$ cat config.mk
export PLATFORM = ihp-sg13g2
export DESIGN_NAME = ir_receiver
export DESIGN_NICKNAME = d
export VERILOG_FILES = /design/src/rtl/ir_pkg.sv /design/src/rtl/ir_receiver_sync_edge.sv /design/src/rtl/ir_receiver.sv
export SDC_FILE = /design/constraint.sdc
export NUM_CORES = 1
export LEC_CHECK = 0
export BUFFER_PORTS_ARGS = -buffer_cell sg13g2_buf_2
export CORE_MARGIN = 20
export CORE_UTILIZATION = 54
export DETAILED_ROUTE_END_ITERATION = 16
export PLACE_DENSITY_LB_ADDON = 0.25
export SYNTH_ARGS = -nofsm -noshare
export SYNTH_HDL_FRONTEND = slang
export SYNTH_SLANG_ARGS = --single-unit
$ cat constraint.sdc
create_clock -name clk_in -period 1.8 [get_ports clk_in]
set_input_delay 0.36 -clock clk_in [delete_from_list [all_inputs] [get_ports clk_in]]
set_output_delay 0.36 -clock clk_in [all_outputs]
set_load 0.02 [all_outputs]
$ cat src/rtl/ir_pkg.sv
// Shared IR link definitions: receiver FSM state encoding and the default frame
// timing, so the transmitter and receiver agree on one set of numbers.
package ir_pkg;

  typedef logic [1:0] state_t;

  localparam state_t IDLE  = 2'd0;
  localparam state_t SYNC  = 2'd1;
  localparam state_t SPACE = 2'd2;
  localparam state_t BIT   = 2'd3;

  // Nominal level lengths in clk_in cycles at 100 MHz
  localparam int SBD            = 240_000;
  localparam int BSD            = 60_000;
  localparam int BBD0           = 60_000;
  localparam int BBD1           = 120_000;
  localparam int MARGIN         = 20_000;
  localparam int MESSAGE_LENGTH = 30;

endpackage

$ cat src/rtl/ir_receiver_sync_edge.sv
// Two-flop synchronizer for the asynchronous IR envelope, plus single-cycle
// rise/fall strobes derived from the synchronized level and its previous copy.
module sync_edge (
  input  logic clk_in,
  input  logic rst_n_in,
  input  logic async_sig,
  output logic rise,
  output logic fall
);

  logic meta;
  logic stable;
  logic stable_d;

  always_ff @(posedge clk_in or negedge rst_n_in) begin
    if (!rst_n_in) begin
      meta     <= 1'b0;
      stable   <= 1'b0;
      stable_d <= 1'b0;
    end else begin
      meta     <= async_sig;
      stable   <= meta;
      stable_d <= stable;
    end
  end

  assign rise = stable & ~stable_d;
  assign fall = ~stable & stable_d;

endmodule

$ cat src/rtl/ir_receiver.sv
// Pulse-width IR frame decoder: measures every high/low level, classifies it
// against the timing windows and emits the payload with a one-cycle valid strobe.
module ir_receiver #(
  parameter int SBD            = ir_pkg::SBD,
  parameter int BSD            = ir_pkg::BSD,
  parameter int BBD0           = ir_pkg::BBD0,
  parameter int BBD1           = ir_pkg::BBD1,
  parameter int MARGIN         = ir_pkg::MARGIN,
  parameter int MESSAGE_LENGTH = ir_pkg::MESSAGE_LENGTH
) (
  input  logic                      clk_in,
  input  logic                      rst_n_in,
  input  logic                      signal_in,
  output logic [MESSAGE_LENGTH-1:0] data_out,
  output logic                      data_valid_out,
  output logic                      error_out,
  output logic                      busy_out
);

  import ir_pkg::*;

  localparam int BCW = $clog2(MESSAGE_LENGTH + 1);
  localparam logic [31:0] SYNC_MAX  = 32'(SBD + MARGIN);
  localparam logic [31:0] SPACE_MAX = 32'(BSD + MARGIN);
  localparam logic [31:0] BIT_MAX   = 32'(BBD1 + MARGIN);

  if (!((BBD0 + MARGIN < BBD1 - MARGIN) && (MARGIN < BSD) && (MESSAGE_LENGTH >= 2)))
  begin : g_bad_params
    $error("ir_receiver: overlapping bit windows, MARGIN >= BSD or MESSAGE_LENGTH < 2");
  end

  logic                      rise;
  logic                      fall;
  logic [31:0]               level_count;
  state_t                    state;
  logic [BCW-1:0]            bit_cnt;
  logic [MESSAGE_LENGTH-1:0] shift_reg;
  logic                      bit_is_one;
  logic                      bit_ok;
  logic                      last_bit;

  // 33-bit compare so a saturated counter cannot wrap into the window
  function automatic logic in_window(input logic [31:0] cnt, input int nominal);
    logic [32:0] c;
    c = {1'b0, cnt};
    return (c + 33'(MARGIN) >= 33'(nominal)) && (c <= 33'(nominal) + 33'(MARGIN));
  endfunction

  sync_edge u_sync_edge (
    .clk_in    (clk_in),
    .rst_n_in  (rst_n_in),
    .async_sig (signal_in),
    .rise      (rise),
    .fall      (fall)
  );

  always_ff @(posedge clk_in or negedge rst_n_in) begin
    if (!rst_n_in) begin
      level_count <= '0;
    end else if (rise || fall) begin
      level_count <= '0;
    end else if (level_count != '1) begin
      level_count <= level_count + 32'd1;
    end
  end

  assign bit_is_one = in_window(level_count, BBD1);
  assign bit_ok     = bit_is_one || in_window(level_count, BBD0);
  assign last_bit   = (bit_cnt == BCW'(MESSAGE_LENGTH - 1));
  assign busy_out   = (state != IDLE);

  // Any failed window or timeout aborts to IDLE; data_out only moves on success
  always_ff @(posedge clk_in or negedge rst_n_in) begin
    if (!rst_n_in) begin
      state          <= IDLE;
      bit_cnt        <= '0;
      shift_reg      <= '0;
      data_out       <= '0;
      data_valid_out <= 1'b0;
      error_out      <= 1'b0;
    end else begin
      data_valid_out <= 1'b0;
      error_out      <= 1'b0;
      case (state)
        IDLE: begin
          if (rise) state <= SYNC;
        end
        SYNC: begin
          if (fall && in_window(level_count, SBD)) begin
            state   <= SPACE;
            bit_cnt <= '0;
          end else if (fall || level_count > SYNC_MAX) begin
            state     <= IDLE;
            error_out <= 1'b1;
          end
        end
        SPACE: begin
          if (rise && in_window(level_count, BSD)) begin
            state <= BIT;
          end else if (rise || level_count > SPACE_MAX) begin
            state     <= IDLE;
            error_out <= 1'b1;
          end
        end
        BIT: begin
          if (fall && bit_ok) begin
            shift_reg <= {shift_reg[MESSAGE_LENGTH-2:0], bit_is_one};
            bit_cnt   <= bit_cnt + BCW'(1);
            if (last_bit) begin
              data_out       <= {shift_reg[MESSAGE_LENGTH-2:0], bit_is_one};
              data_valid_out <= 1'b1;
              state          <= IDLE;
            end else begin
              state <= SPACE;
            end
          end else if (fall || level_count > BIT_MAX) begin
            state     <= IDLE;
            error_out <= 1'b1;
          end
        end
        default: state <= IDLE;
      endcase
    end
  end

endmodule

; After elaboration in Yosys (flattened, before gate mapping)
; Index checks and enable logic that the tools add are counted.
[totals]
output_inout_bits = 33
ff_bits = 103
wordCells = 80
input_bits = 3
[classes]
n_mux = 24
eq_ne = 11
bitwise = 4
n_reduce_logical = 19
addsub = 3
n_lt_le_gt_ge = 9
[ops]
columns = operator, count
row1 = $gt 32x18->1 const B, 2
row2 = $le 32x18->1 const B, 2
row3 = $mux 32, 2
row4 = $add 32x15->33 const B, 1
row5 = $ge 33x16->1 const B, 1
row6 = $ge 33x17->1 const B, 1
row7 = $ge 33x18->1 const B, 1
row8 = $add 32x1->32 const B, 1
row9 = $gt 32x17->1 const B, 1
row10 = $le 32x17->1 const B, 1
row11 = $ne 32x32->1 const B, 1
row12 = $mux 2, 8
row13 = $mux 5, 2
row14 = $pmux 5 s2, 1
row15 = $mux 1, 9
row16 = $ne 3x3->1 const B, 3
row17 = $pmux 2 s4, 1
row18 = $logic_and 1x1->1, 6
row19 = $ne 2x2->1 const B, 3
row20 = $reduce_and 3->1, 2
row21 = $reduce_bool 2->1, 3
row22 = $add 5x1->5 const B, 1
row23 = $eq 5x5->1 const B, 1
row24 = $logic_or 1x1->1, 5
row25 = other kinds (8), 11

; Longest topological paths before layout
; Gate-level depths: netlist of run 1.
[depth]
ltp_word = 7
mapped_depth = 15
depth_no_buf = 9

; Modules after synthesis
; Synthesis of run 1 repeated with hierarchy kept, for this count alone.
[unflattened]
hier_cells = 499
hier_area_um2 = 9514.4
[by_module_without_submodules]
columns = mod, n_inst, cells_per_inst, area_per_inst_um2, seq_area_each_um2
row1 = ir_receiver, 1, 494, 9349.3, 4898.9
row2 = sync_edge, 1, 5, 165.1, 147.0

; Least setup slack after synthesis of run 1
; OpenSTA, ideal clock, no wires.
[synth_path]
path_type = reg2reg
startpoint = register level_count[5]
endpoint = register data_out[10]
path_stages_with_launch = 14
synth_period_minus_slack_ps = 1804
required_time_ps = 1678
path_buffers = 4
path_slack_ps = -4
setup_ps = 122
t_arrival_ps = 1681
path_cell_list = dfrbpq_1 -> buf_16 -> nand4_1 -> a21oi_2 -> buf_8 -> nand4_1 -> a22oi_1 -> and4_1 -> buf_4 -> nand2_1 -> a22oi_1 -> nand2b_2 -> buf_8 -> mux2_1
[synth_via]
elab_chain_len = 6
elab_cells_between_ends = 10
cone_classes = 1 x add/sub / 4 x order compare / 5 x reduce/logical
[synth_lines]
columns = element, line
row1 = "start, declared", ir_receiver.sv:34  ; logic [31:0] level_count;
row2 = "start signal, assigned", ir_receiver.sv:63  ; level_count <= level_count + 32'd1;
row3 = $add 32x15->33, ir_receiver.sv:46  ; return (c + 33'(MARGIN) >= 33'(nominal)) && (c <= 33'(nominal) + 33'(MARGIN));
row4 = $ge 33x17->1 or $ge 33x16->1 (tied branches), ir_receiver.sv:46
row5 = $logic_and 1x1->1, ir_receiver.sv:46
row6 = $logic_or 1x1->1 (*), ir_receiver.sv:68  ; assign bit_ok = bit_is_one || in_window(level_count, BBD0);
row7 = $logic_and 1x1->1 (*), ir_receiver.sv:106  ; if (fall && bit_ok) begin
row8 = $reduce_and 3->1 (no line) (*), n/a
row9 = "end signal, assigned", ir_receiver.sv:110  ; data_out <= {shift_reg[MESSAGE_LENGTH-2:0], bit_is_one};
row10 = "end, declared", ir_receiver.sv:14  ; output logic [MESSAGE_LENGTH-1:0] data_out,
; Every way passes the cells marked *; elsewhere a longest branch is shown, timed or not.
; A chain may end at the register's enable or synchronous reset.

; Final worst setup path of run 1
[layout_path]
startpoint = register level_count[16]
endpoint = register shift_reg[12]
[layout_via]
elab_chain_len = 6
elab_cells_between_ends = 10
cone_classes = 1 x add/sub / 4 x order compare / 5 x reduce/logical
[layout_lines]
columns = element, line
row1 = $add 32x15->33, ir_receiver.sv:46
row2 = $ge 33x17->1 or $ge 33x16->1 (tied branches), ir_receiver.sv:46
row3 = $logic_and 1x1->1, ir_receiver.sv:46
row4 = $logic_or 1x1->1 (*), ir_receiver.sv:68
row5 = $logic_and 1x1->1 (*), ir_receiver.sv:106
row6 = $reduce_and 2->1 (no line) (*), n/a
row7 = "end signal, assigned", ir_receiver.sv:107  ; shift_reg <= {shift_reg[MESSAGE_LENGTH-2:0], bit_is_one};
row8 = "end, declared", ir_receiver.sv:37  ; logic [MESSAGE_LENGTH-1:0] shift_reg;
; Marks and branches as above.

==> summary.log, run 1 <==
INFO  outcome        outcome=finished with violations
INFO  outcome        failed_checks=fanout limit, setup timing
INFO  clock_network  tritoncts.num_buffers=17
INFO  logic_synthesis postSynthCellCount=508
INFO  sta            drv_fanout=1
INFO  sta            setup-tns-final=-619.8ps
INFO  floorplan      n_tap_cell=0
INFO  job            cap_violations=0
INFO  power          intPower=0.003827W
INFO  worst_setup_path end_kind=register
INFO  logic_synthesis synth_fp_nets=511
INFO  grt            initial_antenna_violation_count=0
INFO  routing        ant_nets=0
INFO  power          p_per_area=398.0mW/mm²
INFO  power          pwr-share-seq=69.8%
INFO  logic_synthesis yosys.cell_types.count=40
INFO  power          comb_power_share=2.2%
INFO  worst_setup_path endpoint_arrival_time_on_the_critical_path=2050ps
INFO  grt            gr-usage-all-layers=6.910%
INFO  placement      placedInstanceArea=0.01035mm²
INFO  floorplan      io_pins=36
INFO  logic_synthesis syn_area_per_cell=19.27µm²
INFO  power          max-vdd-ir-drop=3.363mV
INFO  sta            final-setup-viol-count=50
INFO  sta            worst_slew_margin_rel=89.31%
INFO  floorplan      die_w=174.7µm
INFO  clock_network  clkSinkCount=103
INFO  worst_setup_path cp_slowest_cell=sg13g2_dfrbpq_2
INFO  logic_synthesis synth_top_cells_by_area=sg13g2_dfrbpq_1 52%, sg13g2_mux2_1 11%, sg13g2_buf_8 4.6%
INFO  layout         areaGrowthSynthToFinish=14.88%
INFO  worst_setup_path reg2reg_slack=-40ps
INFO  worst_setup_path worstPathCellList=nand4_1 > buf_4 > buf_1 > nor2_2 > buf_1 > a21o_1 > a22oi_1 > and4_2 > a21o_2 > a21oi_2 > buf_2 > buf_8 > buf_16 > mux2_1
INFO  placement      dp.final_hpwl=11.56mm
INFO  routing        route.detailed.wl_per_inst=24.44µm
INFO  hold_path      worst_hold_path_type=in2reg
INFO  worst_setup_path worstSetupPathType=reg2reg
INFO  power          netSwitchingPower=0.0006489W
INFO  clock_network  clock-root-buffer=sg13g2_buf_4
INFO  sta            layout_worst_path_cycle_share=102.0%
INFO  logic_synthesis yosys_register_bits=103
INFO  floorplan      dieHeight=174.7µm
INFO  routing        drt-initial-drc-count=203
INFO  worst_setup_path critPathBufInv=6
INFO  routing        route.detailed.vias_per_inst=6.250
INFO  floorplan      initial_standard_cell_utilization_of_the_core=56.68%
INFO  worst_setup_path crit_top_cell=sg13g2_buf_1
INFO  logic_synthesis post_synth_instance_area=0.009791mm²
INFO  logic_synthesis synth_area_leader_cell=sg13g2_dfrbpq_1
INFO  worst_setup_path cp-start-kind=register
INFO  placement      io_buffer_count=35
INFO  logic_synthesis ys.flop_type=sg13g2_dfrbpq_1
INFO  power          netSwitchingFraction=14.49%
INFO  routing        drt-pass1-iter-count=4
INFO  logic_synthesis synth_largest_type_area_fraction=51.54%
INFO  grt            grt_pass1_wl=25.28mm
INFO  grt            first_global_vias=4107
INFO  logic_synthesis synth_commonest_cells=103 x sg13g2_dfrbpq_1, 57 x sg13g2_mux2_1, 40 x sg13g2_nor2_1, 30 x sg13g2_o21ai_1, 29 x sg13g2_nand2_1
INFO  placement      globalplace.congestion=0.4779
INFO  power          p_leak=447.8nW
INFO  sta            worstMarginPinSlew=267.9ps
INFO  sta            hold_viol_final=0
INFO  floorplan      dieArea=0.03050mm²
INFO  worst_setup_path worst_path_dominant_cell_family=buffers and inverters
INFO  floorplan      placeableCoreArea=0.01727mm²
INFO  grt            grt_start_max_net_pins=17
INFO  layout         number_of_flip_flops_in_the_largest_register=32
INFO  worst_setup_path cp.required=2010ps
INFO  sta            hold-worst-slack=118.8ps
INFO  routing        finalWirelength=16.06mm
INFO  worst_setup_path critical_path.max_stage_delay=200ps
INFO  clock_network  path_clk_slew=40ps
INFO  sta            achievable-frequency=544.5MHz
INFO  layout         design_area=0.01125mm²
INFO  sta            clock_period_minus_worst_slack=1836ps
INFO  clock_network  clk_latency=330ps
INFO  floorplan      floorplan.rows=34
INFO  sta            setup_slack_of_the_critical_path_after_layout=-36.40ps
INFO  sta            unrepaired_setup_endpoints_after_global_routing=yes
INFO  clock_network  cts_tree=done
INFO  sta            timing.final.max_slew_violations=0
INFO  sta            skew=5.418ps
INFO  grt            overflow=0
INFO  clock_network  cts_buffer_depth=2
INFO  layout         num_antenna_cells=0
INFO  clock_network  clock_tree.htree_level_count=4
INFO  layout         layout.nets=653
INFO  logic_synthesis synth_warnings=1
INFO  routing        drc=0
INFO  logic_synthesis synth_most_common_cell=sg13g2_dfrbpq_1
INFO  layout         share_of_cells_above_drive_strength_1=17.35%
INFO  power          power_share_of_the_clock_group=28.0%
INFO  worst_setup_path critPathMaxFanout=6
INFO  routing        via_total_after_detailed_routing=4106
INFO  logic_synthesis synth.yosys.seq_area_share=51.54%
## metrics by stage
stage               cells  utilization, %  worst slack, ps  total power [W]
finish                657           65.12           -36.40         0.004477
detailed placement    608           59.95           -74.36         0.003257
global placement      608           59.95           -15.69         0.003254
global route          657           65.12           -148.0         0.004594
CTS                   641           63.17           -13.94         0.004501
floorplan             508               -            4.459         0.003202
## kinds of logic (layout without fill, tap and decap cells)
kind of cell | Yosys count | after routing | share of synthesized area (%)
xor+xnor | 23 | 23 | 3.410
buf+inv | 62 | 211 | 8.358
compound gates | 79 | 79 | 8.133
mux | 59 | 59 | 10.97
simple gates | 182 | 182 | 17.59
flops | 103 | 103 | 51.54
## final timing paths
kind | from | endpoint | cells past startpoint
min in group asynchronous | rst_n_in | shift_reg[9] | 1
worst min-delay path | signal_in | u_sync_edge.meta | 1
worst max register to register | level_count[16] | shift_reg[12] | 14
worst min register to register | u_sync_edge.meta | u_sync_edge.stable | 0
max in group asynchronous | rst_n_in | level_count[9] | 3
worst max-delay path | level_count[16] | shift_reg[12] | 14
## layout make-up
| class | count | area, µm² |
|---|---|---|
| Clock buffer | 17 | 391.9 |
| Sequential cell | 103 | 5049 |
| Clock inverter | 9 | 48.99 |
| Multi-Input combinational cell | 343 | 3945 |
| Fill cell | 851 | 6026 |
| Inverter | 21 | 114.3 |
| Timing Repair Buffer | 164 | 1698 |
## power by group through the flow
stage	Clock [W]	Sequential [W]	Combinational, W
after floorplan	0	0.00316	0.0000427
after global placement	0	0.00316	0.0000955
after detailed placement	0	0.00316	0.0000980
after CTS	0.00128	0.00312	0.0000979
after global routing	0.00136	0.00312	0.000107
final	0.00125	0.00312	0.0000973
## placed cells by master (no fill, tap or decap), drive strengths merged, types with 14 or more instances in the layout
| master | instances |
|---|---|
| inv | 30 |
| o21ai | 30 |
| nand2 | 30 |
| buf | 181 |
| xnor2 | 15 |
| nand3 | 26 |
| dfrbpq | 103 |
| mux2 | 59 |
| nor4 | 14 |
| nor2 | 41 |
| a21oi | 28 |
| nand4 | 16 |
## what timing repair did
item | in CTS | in global routing
cloned | 0 | 0
setup buffers | 7 | 21
resized for setup | 9 | 22
setup endpoints to repair | 39 | 73
pin swaps | 10 | 19
hold buffers | 0 | 0
## per-layer routing
metal	vias up	wire length, µm	share of wire [%]	GRT usage [%]
Metal5	-	2	0.012	0
Metal1	2146	-	-	-
Metal4	2	575	3.6	0
Metal2	1843	8615	54	17.89
Metal3	115	6867	43	10.61
No activity file was read; power rests on OpenSTA's default activity.
==> run 2: changes to the inputs <==
GPL_TIMING_DRIVEN = 0   (was not set)
==> run 2 against run 1 <==
The run still ends with fanout limit, setup timing unresolved. Die area did not move. Sequential power barely moved. Clock power barely moved. Register-to-register slack got worse by 320 ps. Critical path type unchanged. Via count rose by 9.4%. Total power rose by 0.39%. First-iteration DRC count rose by 130%. Fmax fell by 15%. Setup slack got worse by 320 ps. Critical path depth rose by 1. Count of clock-buffer cells in the layout did not move.
==> summary.log, run 2 (synthesis results as in run 1) <==
INFO  routing        ant_nets=0
INFO  hold_path      worst_hold_startpoint=signal_in
INFO  sta            clock_period_minus_worst_slack=2155ps
INFO  clock_network  clock_tree.htree_level_count=4
INFO  power          p_per_area=375.2mW/mm²
INFO  placement      place_inst=586
INFO  hold_path      hold_path_end=u_sync_edge.meta
INFO  sta            hold_viol_final=0
INFO  worst_setup_path critical_path.max_stage_delay=200ps
INFO  worst_setup_path worstRegToRegCells=15
INFO  layout         final_core_util=69.35%
INFO  sta            timing.final.max_slew_violations=0
INFO  floorplan      n_tap_cell=0
INFO  worst_setup_path critPathMaxFanout=6
INFO  worst_setup_path cp-start-kind=register
INFO  layout         areaGrowthSynthToFinish=22.35%
INFO  sta            unrepaired_setup_endpoints_after_global_routing=yes
INFO  grt            grt_pass1_wl=29.21mm
INFO  worst_setup_path reg2reg_slack=-350ps
INFO  power          p_leak=437.4nW
INFO  layout         number_of_flip_flops_in_the_largest_register=32
INFO  routing        drt-pass1-iter-count=4
INFO  floorplan      dieHeight=174.7µm
INFO  routing        detail_route.wirelength.metal2=10.52mm
INFO  placement      dp.final_hpwl=12.26mm
INFO  worst_setup_path critPathBufInv=6
INFO  floorplan      io_pins=36
INFO  sta            final-setup-viol-count=69
INFO  placement      io_buffer_count=35
INFO  sta            worst_slew_margin_rel=89.65%
INFO  clock_network  cts_buffer_depth=2
INFO  sta            setup_slack_of_the_critical_path_after_layout=-355.0ps
INFO  hold_path      worst_hold_path_type=in2reg
INFO  worst_setup_path critical_path.reg2reg.endpoint=bit_cnt[4]
INFO  sta            drv_fanout=1
INFO  sta            achievable-frequency=464.0MHz
INFO  routing        route.detailed.wl_per_inst=28.23µm
INFO  sta            setup-tns-final=-17670ps
INFO  grt            gr-usage-all-layers=8.141%
INFO  worst_setup_path end_kind=register
INFO  routing        wl_metal4=1.210mm
INFO  clock_network  cts_tree=done
INFO  hold_path      holdPathStages=1
INFO  placement      globalplace.congestion=0.4741
INFO  worst_setup_path cp_slowest_cell=sg13g2_dfrbpq_2
INFO  floorplan      initial_standard_cell_utilization_of_the_core=56.68%
INFO  layout         share_of_cells_above_drive_strength_1=22.08%
INFO  routing        metal3_length=7.579mm
INFO  floorplan      floorplan.rows=34
INFO  worst_setup_path worst_path_dominant_cell_family=simple AND/OR/NAND/NOR gates
INFO  floorplan      die_w=174.7µm
INFO  layout         stdcell_count=684
INFO  routing        via_total_after_detailed_routing=4494
INFO  grt            grt_start_max_net_pins=17
INFO  floorplan      dieArea=0.03050mm²
INFO  sta            skew=5.697ps
INFO  clock_network  tritoncts.num_buffers=17
INFO  outcome        outcome=finished with violations
INFO  worst_setup_path endpoint_arrival_time_on_the_critical_path=2350ps
INFO  layout         num_antenna_cells=0
INFO  clock_network  clkSinkCount=103
INFO  grt            overflow=0
INFO  sta            layout_worst_path_cycle_share=119.7%
INFO  clock_network  path_clk_slew=40ps
INFO  job            cap_violations=0
INFO  clock_network  clock-root-buffer=sg13g2_buf_4
INFO  floorplan      placeableCoreArea=0.01727mm²
INFO  layout         most-common-layout-cells=95 x sg13g2_buf_1, 95 x sg13g2_dfrbpq_1, 57 x sg13g2_mux2_1
INFO  worst_setup_path worstSetupPathType=reg2reg
INFO  grt            first_global_vias=4451
INFO  worst_setup_path r2r_startpoint=level_count[6]
INFO  grt            initial_antenna_violation_count=0
INFO  worst_setup_path cp.required=1990ps
INFO  worst_setup_path crit_top_cell=sg13g2_buf_8
INFO  routing        drt-initial-drc-count=466
INFO  routing        route.detailed.vias_per_inst=6.570
INFO  routing        finalWirelength=19.31mm
INFO  sta            hold-worst-slack=114.0ps
INFO  sta            worstMarginPinSlew=259.6ps
INFO  worst_setup_path worstPathCellList=buf_8 > nand4_1 > a21oi_2 > buf_8 > buf_8 > nand3_1 > xnor2_1 > buf_1 > and4_2 > a21o_2 > a21oi_2 > buf_8 > nand2b_2 > buf_2 > o21ai_1
INFO  layout         layout.nets=680
INFO  placement      post-place-ws=-906.4ps
INFO  layout         nFillCells=732
INFO  outcome        failed_checks=fanout limit, setup timing
INFO  routing        drc=0
INFO  routing        highest-signal-layer=Metal4
INFO  power          max-vdd-ir-drop=5.500mV
INFO  clock_network  clk_latency=330ps
-- run 2: cell count changes in the layout (fill, tap and decap cells not counted), moves of 4 or more --
| cell | before | now |
|---|---|---|
| sg13g2_buf_4 | 4 | 8 |
| sg13g2_buf_16 | 6 | 11 |
| sg13g2_buf_8 | 26 | 43 |
| sg13g2_dfrbpq_1 | 101 | 95 |
| sg13g2_dfrbpq_2 | 2 | 8 |
-- run 2: area by class of cell --
class,instances,area (µm²),area share [%]
inverters,21,114.3,0.9543
clock buffers,17,391.9,3.272
flip-flops and latches,103,5060,42.24
plain buffers,31,549.8,4.590
repair buffers,160,1840,15.36
clock inverters,9,48.99,0.4090
multi-input cells,343,3974,33.17
-- run 2: worst max path at each step --
stage                    start           to  slack (ps)  cells after the start
2_1_floorplan  level_count[17]   bit_cnt[0]           4                     14
3_3_place_gp    level_count[5]  data_out[7]        -270                     13
3_5_place_dp    level_count[5]  data_out[8]        -910                     16
4_1_cts         level_count[5]  data_out[7]        -190                     14
5_1_grt         level_count[6]   bit_cnt[4]        -450                     15
6_report        level_count[6]   bit_cnt[4]        -350                     15
-- run 2: what timing repair did --
| action | 4_1_cts | 5_1_grt |
|---|---|---|
| endpoints found under the setup margin | 94 | 85 |
| pin swaps | 28 | 23 |
| hold buffers | 0 | 0 |
| endpoints found under the hold margin | 0 | 0 |
| setup buffers | 61 | 36 |
| gates resized for setup | 83 | 24 |
-- run 2: worst register-to-register path, stage delays in order (launching register included) --
cell	delay, ps
sg13g2_dfrbpq_2	200
sg13g2_buf_8	80
sg13g2_nand4_1	180
sg13g2_a21oi_2	160
sg13g2_buf_8	110
sg13g2_buf_8	60
sg13g2_nand3_1	80
sg13g2_xnor2_1	170
sg13g2_buf_1	120
sg13g2_and4_2	190
sg13g2_a21o_2	130
sg13g2_a21oi_2	70
sg13g2_buf_8	110
sg13g2_nand2b_2	150
sg13g2_buf_2	100
sg13g2_o21ai_1	110
-- run 2: through the flow --
step / total power, W / cell area [µm²]
after floorplan: 0.003202 / 9791
after global placement: 0.003253 / 10110
after detailed placement: 0.003265 / 10420
after CTS: 0.004505 / 11710
after global routing: 0.004604 / 11980
final: 0.004494 / 11980
-- run 2: where the power goes --
group	switching (W)	internal (W)
registers	0.0000132	0.00311
logic	0.0000755	0.0000315
clock network	0.000576	0.000686
total	0.000665	0.00383
-- run 2: routing by layer --
| metal | global-route usage [%] | vias up |
|---|---|---|
| Metal4 | 0.4423 | 0 |
| Metal5 | 0 | - |
| Metal2 | 21.81 | 2074 |
| Metal1 | - | 2215 |
| Metal3 | 11.59 | 205 |
==> run 3: changes to the inputs <==
BUFFER_PORTS_ARGS = not set   (was -buffer_cell sg13g2_buf_2)
CAP_MARGIN = 20   (was not set)
CORE_UTILIZATION = 56   (was 54)
DONT_BUFFER_PORTS = 1   (was not set)
SKIP_CTS_REPAIR_TIMING = 1   (was not set)
==> run 3 against run 2 <==
The flow still finishes with violations (fanout limit, setup timing). Sequential share of layout area increased by 2.7 points. Routed wire length decreased by 15%. Via count decreased by 11%. Clock skew increased by 3.6 ps. First-iteration DRC count decreased by 8.8%. Fmax increased by 0.91%. Non-clock buffer count decreased by 76. Final cell count decreased by 11%.
==> summary.log, run 3 (synthesis results as in run 1) <==
INFO  grt            overflow=0
INFO  power          p_leak=451.2nW
INFO  routing        ant_nets=0
INFO  grt            initial_antenna_violation_count=0
INFO  sta            layout_worst_path_cycle_share=118.6%
INFO  placement      io_buffer_count=0
INFO  sta            worstMarginPinSlew=284.4ps
INFO  worst_setup_path end_kind=register
INFO  sta            setup_slack_of_the_critical_path_after_layout=-335.5ps
INFO  floorplan      placeableCoreArea=0.01696mm²
INFO  routing        metal3_length=6.614mm
INFO  floorplan      dieArea=0.02966mm²
INFO  layout         num_antenna_cells=0
INFO  grt            gr-usage-all-layers=6.969%
INFO  sta            worst_slew_margin_rel=88.66%
INFO  floorplan      dieHeight=172.2µm
INFO  layout         layout.cells.most_common=sg13g2_dfrbpq_1
INFO  floorplan      io_pins=36
INFO  floorplan      initial_standard_cell_utilization_of_the_core=57.71%
INFO  worst_setup_path worstSetupPathType=reg2reg
INFO  layout         stdcell_count=608
INFO  routing        drt-pass1-iter-count=4
INFO  sta            achievable-frequency=468.3MHz
INFO  hold_path      worst_hold_path_type=in2reg
INFO  sta            hold_viol_final=0
INFO  clock_network  tritoncts.num_buffers=17
INFO  layout         most-common-layout-cells=96 x sg13g2_dfrbpq_1, 63 x sg13g2_buf_1, 57 x sg13g2_mux2_1
INFO  clock_network  path_clk_slew=40ps
INFO  sta            clock_period_minus_worst_slack=2136ps
INFO  outcome        outcome=finished with violations
INFO  worst_setup_path cp-start-kind=register
INFO  routing        drt-initial-drc-count=425
INFO  sta            timing.final.max_slew_violations=0
INFO  sta            drv_fanout=1
INFO  grt            grt_start_max_net_pins=104
INFO  placement      place_inst=533
INFO  clock_network  clk_latency=330ps
INFO  layout         share_of_cells_above_drive_strength_1=17.11%
INFO  worst_setup_path cp.required=2010ps
INFO  clock_network  clock-root-buffer=sg13g2_buf_4
INFO  worst_setup_path worstPathCellList=buf_4 > buf_8 > nand4_1 > buf_4 > nor4_2 > nand4_1 > nand3b_1 > and4_2 > nand2_2 > a22oi_1 > nand2b_2 > buf_8 > buf_16 > mux2_1
INFO  grt            grt_pass1_wl=24.09mm
INFO  worst_setup_path critical_path.max_stage_delay=240ps
INFO  sta            setup-tns-final=-17840ps
INFO  floorplan      floorplan.rows=34
INFO  routing        route.detailed.vias_per_inst=6.592
INFO  sta            skew=9.284ps
INFO  outcome        failed_checks=fanout limit, setup timing
INFO  layout         areaGrowthSynthToFinish=14.94%
INFO  sta            unrepaired_setup_endpoints_after_global_routing=yes
INFO  clock_network  clock_tree.htree_level_count=4
INFO  routing        drc=0
INFO  layout         layout.nets=604
INFO  floorplan      die_w=172.2µm
INFO  clock_network  cts_buffer_depth=2
INFO  grt            first_global_vias=3823
INFO  placement      globalplace.congestion=0.4749
INFO  worst_setup_path reg2reg_slack=-340ps
INFO  clock_network  clkSinkCount=103
INFO  routing        detail_route.wirelength.metal2=9.054mm
INFO  layout         nFillCells=738
INFO  power          max-vdd-ir-drop=5.292mV
INFO  clock_network  cts_tree=done
INFO  placement      dp.final_hpwl=10.72mm
INFO  layout         number_of_flip_flops_in_the_largest_register=32
INFO  routing        finalWirelength=16.47mm
INFO  worst_setup_path endpoint_arrival_time_on_the_critical_path=2340ps
INFO  routing        wl_metal4=797µm
INFO  worst_setup_path critPathMaxFanout=8
INFO  job            cap_violations=0
INFO  routing        via_total_after_detailed_routing=4008
INFO  floorplan      n_tap_cell=0
INFO  sta            final-setup-viol-count=72
INFO  power          p_per_area=393.7mW/mm²
INFO  sta            hold-worst-slack=57.00ps
INFO  routing        route.detailed.wl_per_inst=27.08µm
INFO  worst_setup_path cp_slowest_cell=sg13g2_and4_2
-- run 3: cell count changes in the layout (fill, tap and decap cells not counted), moves of 2 or more --
| cell | previous run | this run |
|---|---|---|
| sg13g2_buf_2 | 51 | 14 |
| sg13g2_nand2_1 | 24 | 26 |
| sg13g2_buf_4 | 8 | 6 |
| sg13g2_buf_8 | 43 | 38 |
| sg13g2_nand2_2 | 6 | 4 |
| sg13g2_buf_1 | 95 | 63 |
-- run 3: critical path: cells and delay by family (launching register included) --
kind / cells / cell delay, ps
and+or+nand+nor: 7 / 1070
muxes: 1 / 170
DFF: 1 / 170
buffers and inverters: 5 / 460
AOI/OAI and AO/OA: 1 / 140
-- run 3: per-stage QoR --
step	cell area [µm²]	utilization, %	setup slack (ps)	power, W
floorplan	9791	-	4.459	0.003202
global placement	9791	57.71	-255.8	0.003213
detailed placement	9972	58.78	-916.2	0.003219
CTS	10410	61.38	-950.8	0.004463
global route	11250	66.33	-419.9	0.004551
finish	11250	66.33	-335.5	0.004430
-- run 3: metal layers --
layer	vias up	share of wire [%]	GRT usage, %
Metal5	-	0	0
Metal3	152	40	10.07
Metal1	2051	-	-
Metal2	1805	55	18.68
Metal4	0	4.8	0.1399
-- run 3: power by group --
part           switching [W]  internal [W]  total (W)
Combinational      0.0000358     0.0000217  0.0000577
Sequential         0.0000153       0.00311    0.00313
Clock               0.000559      0.000685    0.00124
-- run 3: worst paths after layout --
path / cells after the start / from / endpoint
setup / recovery: 14 / level_count[16] / data_out[17]
hold / removal: 0 / signal_in / u_sync_edge.meta
setup reg to reg: 14 / level_count[16] / data_out[17]
hold reg to reg: 0 / u_sync_edge.meta / u_sync_edge.stable
max in group asynchronous: 0 / rst_n_in / bit_cnt[1]
min in group asynchronous: 0 / rst_n_in / level_count[6]
-- run 3: final cells by class --
type	count	area [µm²]	area share [%]
flip-flops and latches	103	5059	44.95
clock inverters	9	48.99	0.4353
multi-input cells	343	3964	35.23
repair buffers	81	1041	9.255
plain buffers	34	633.2	5.627
inverters	21	114.3	1.016
clock buffers	17	391.9	3.483
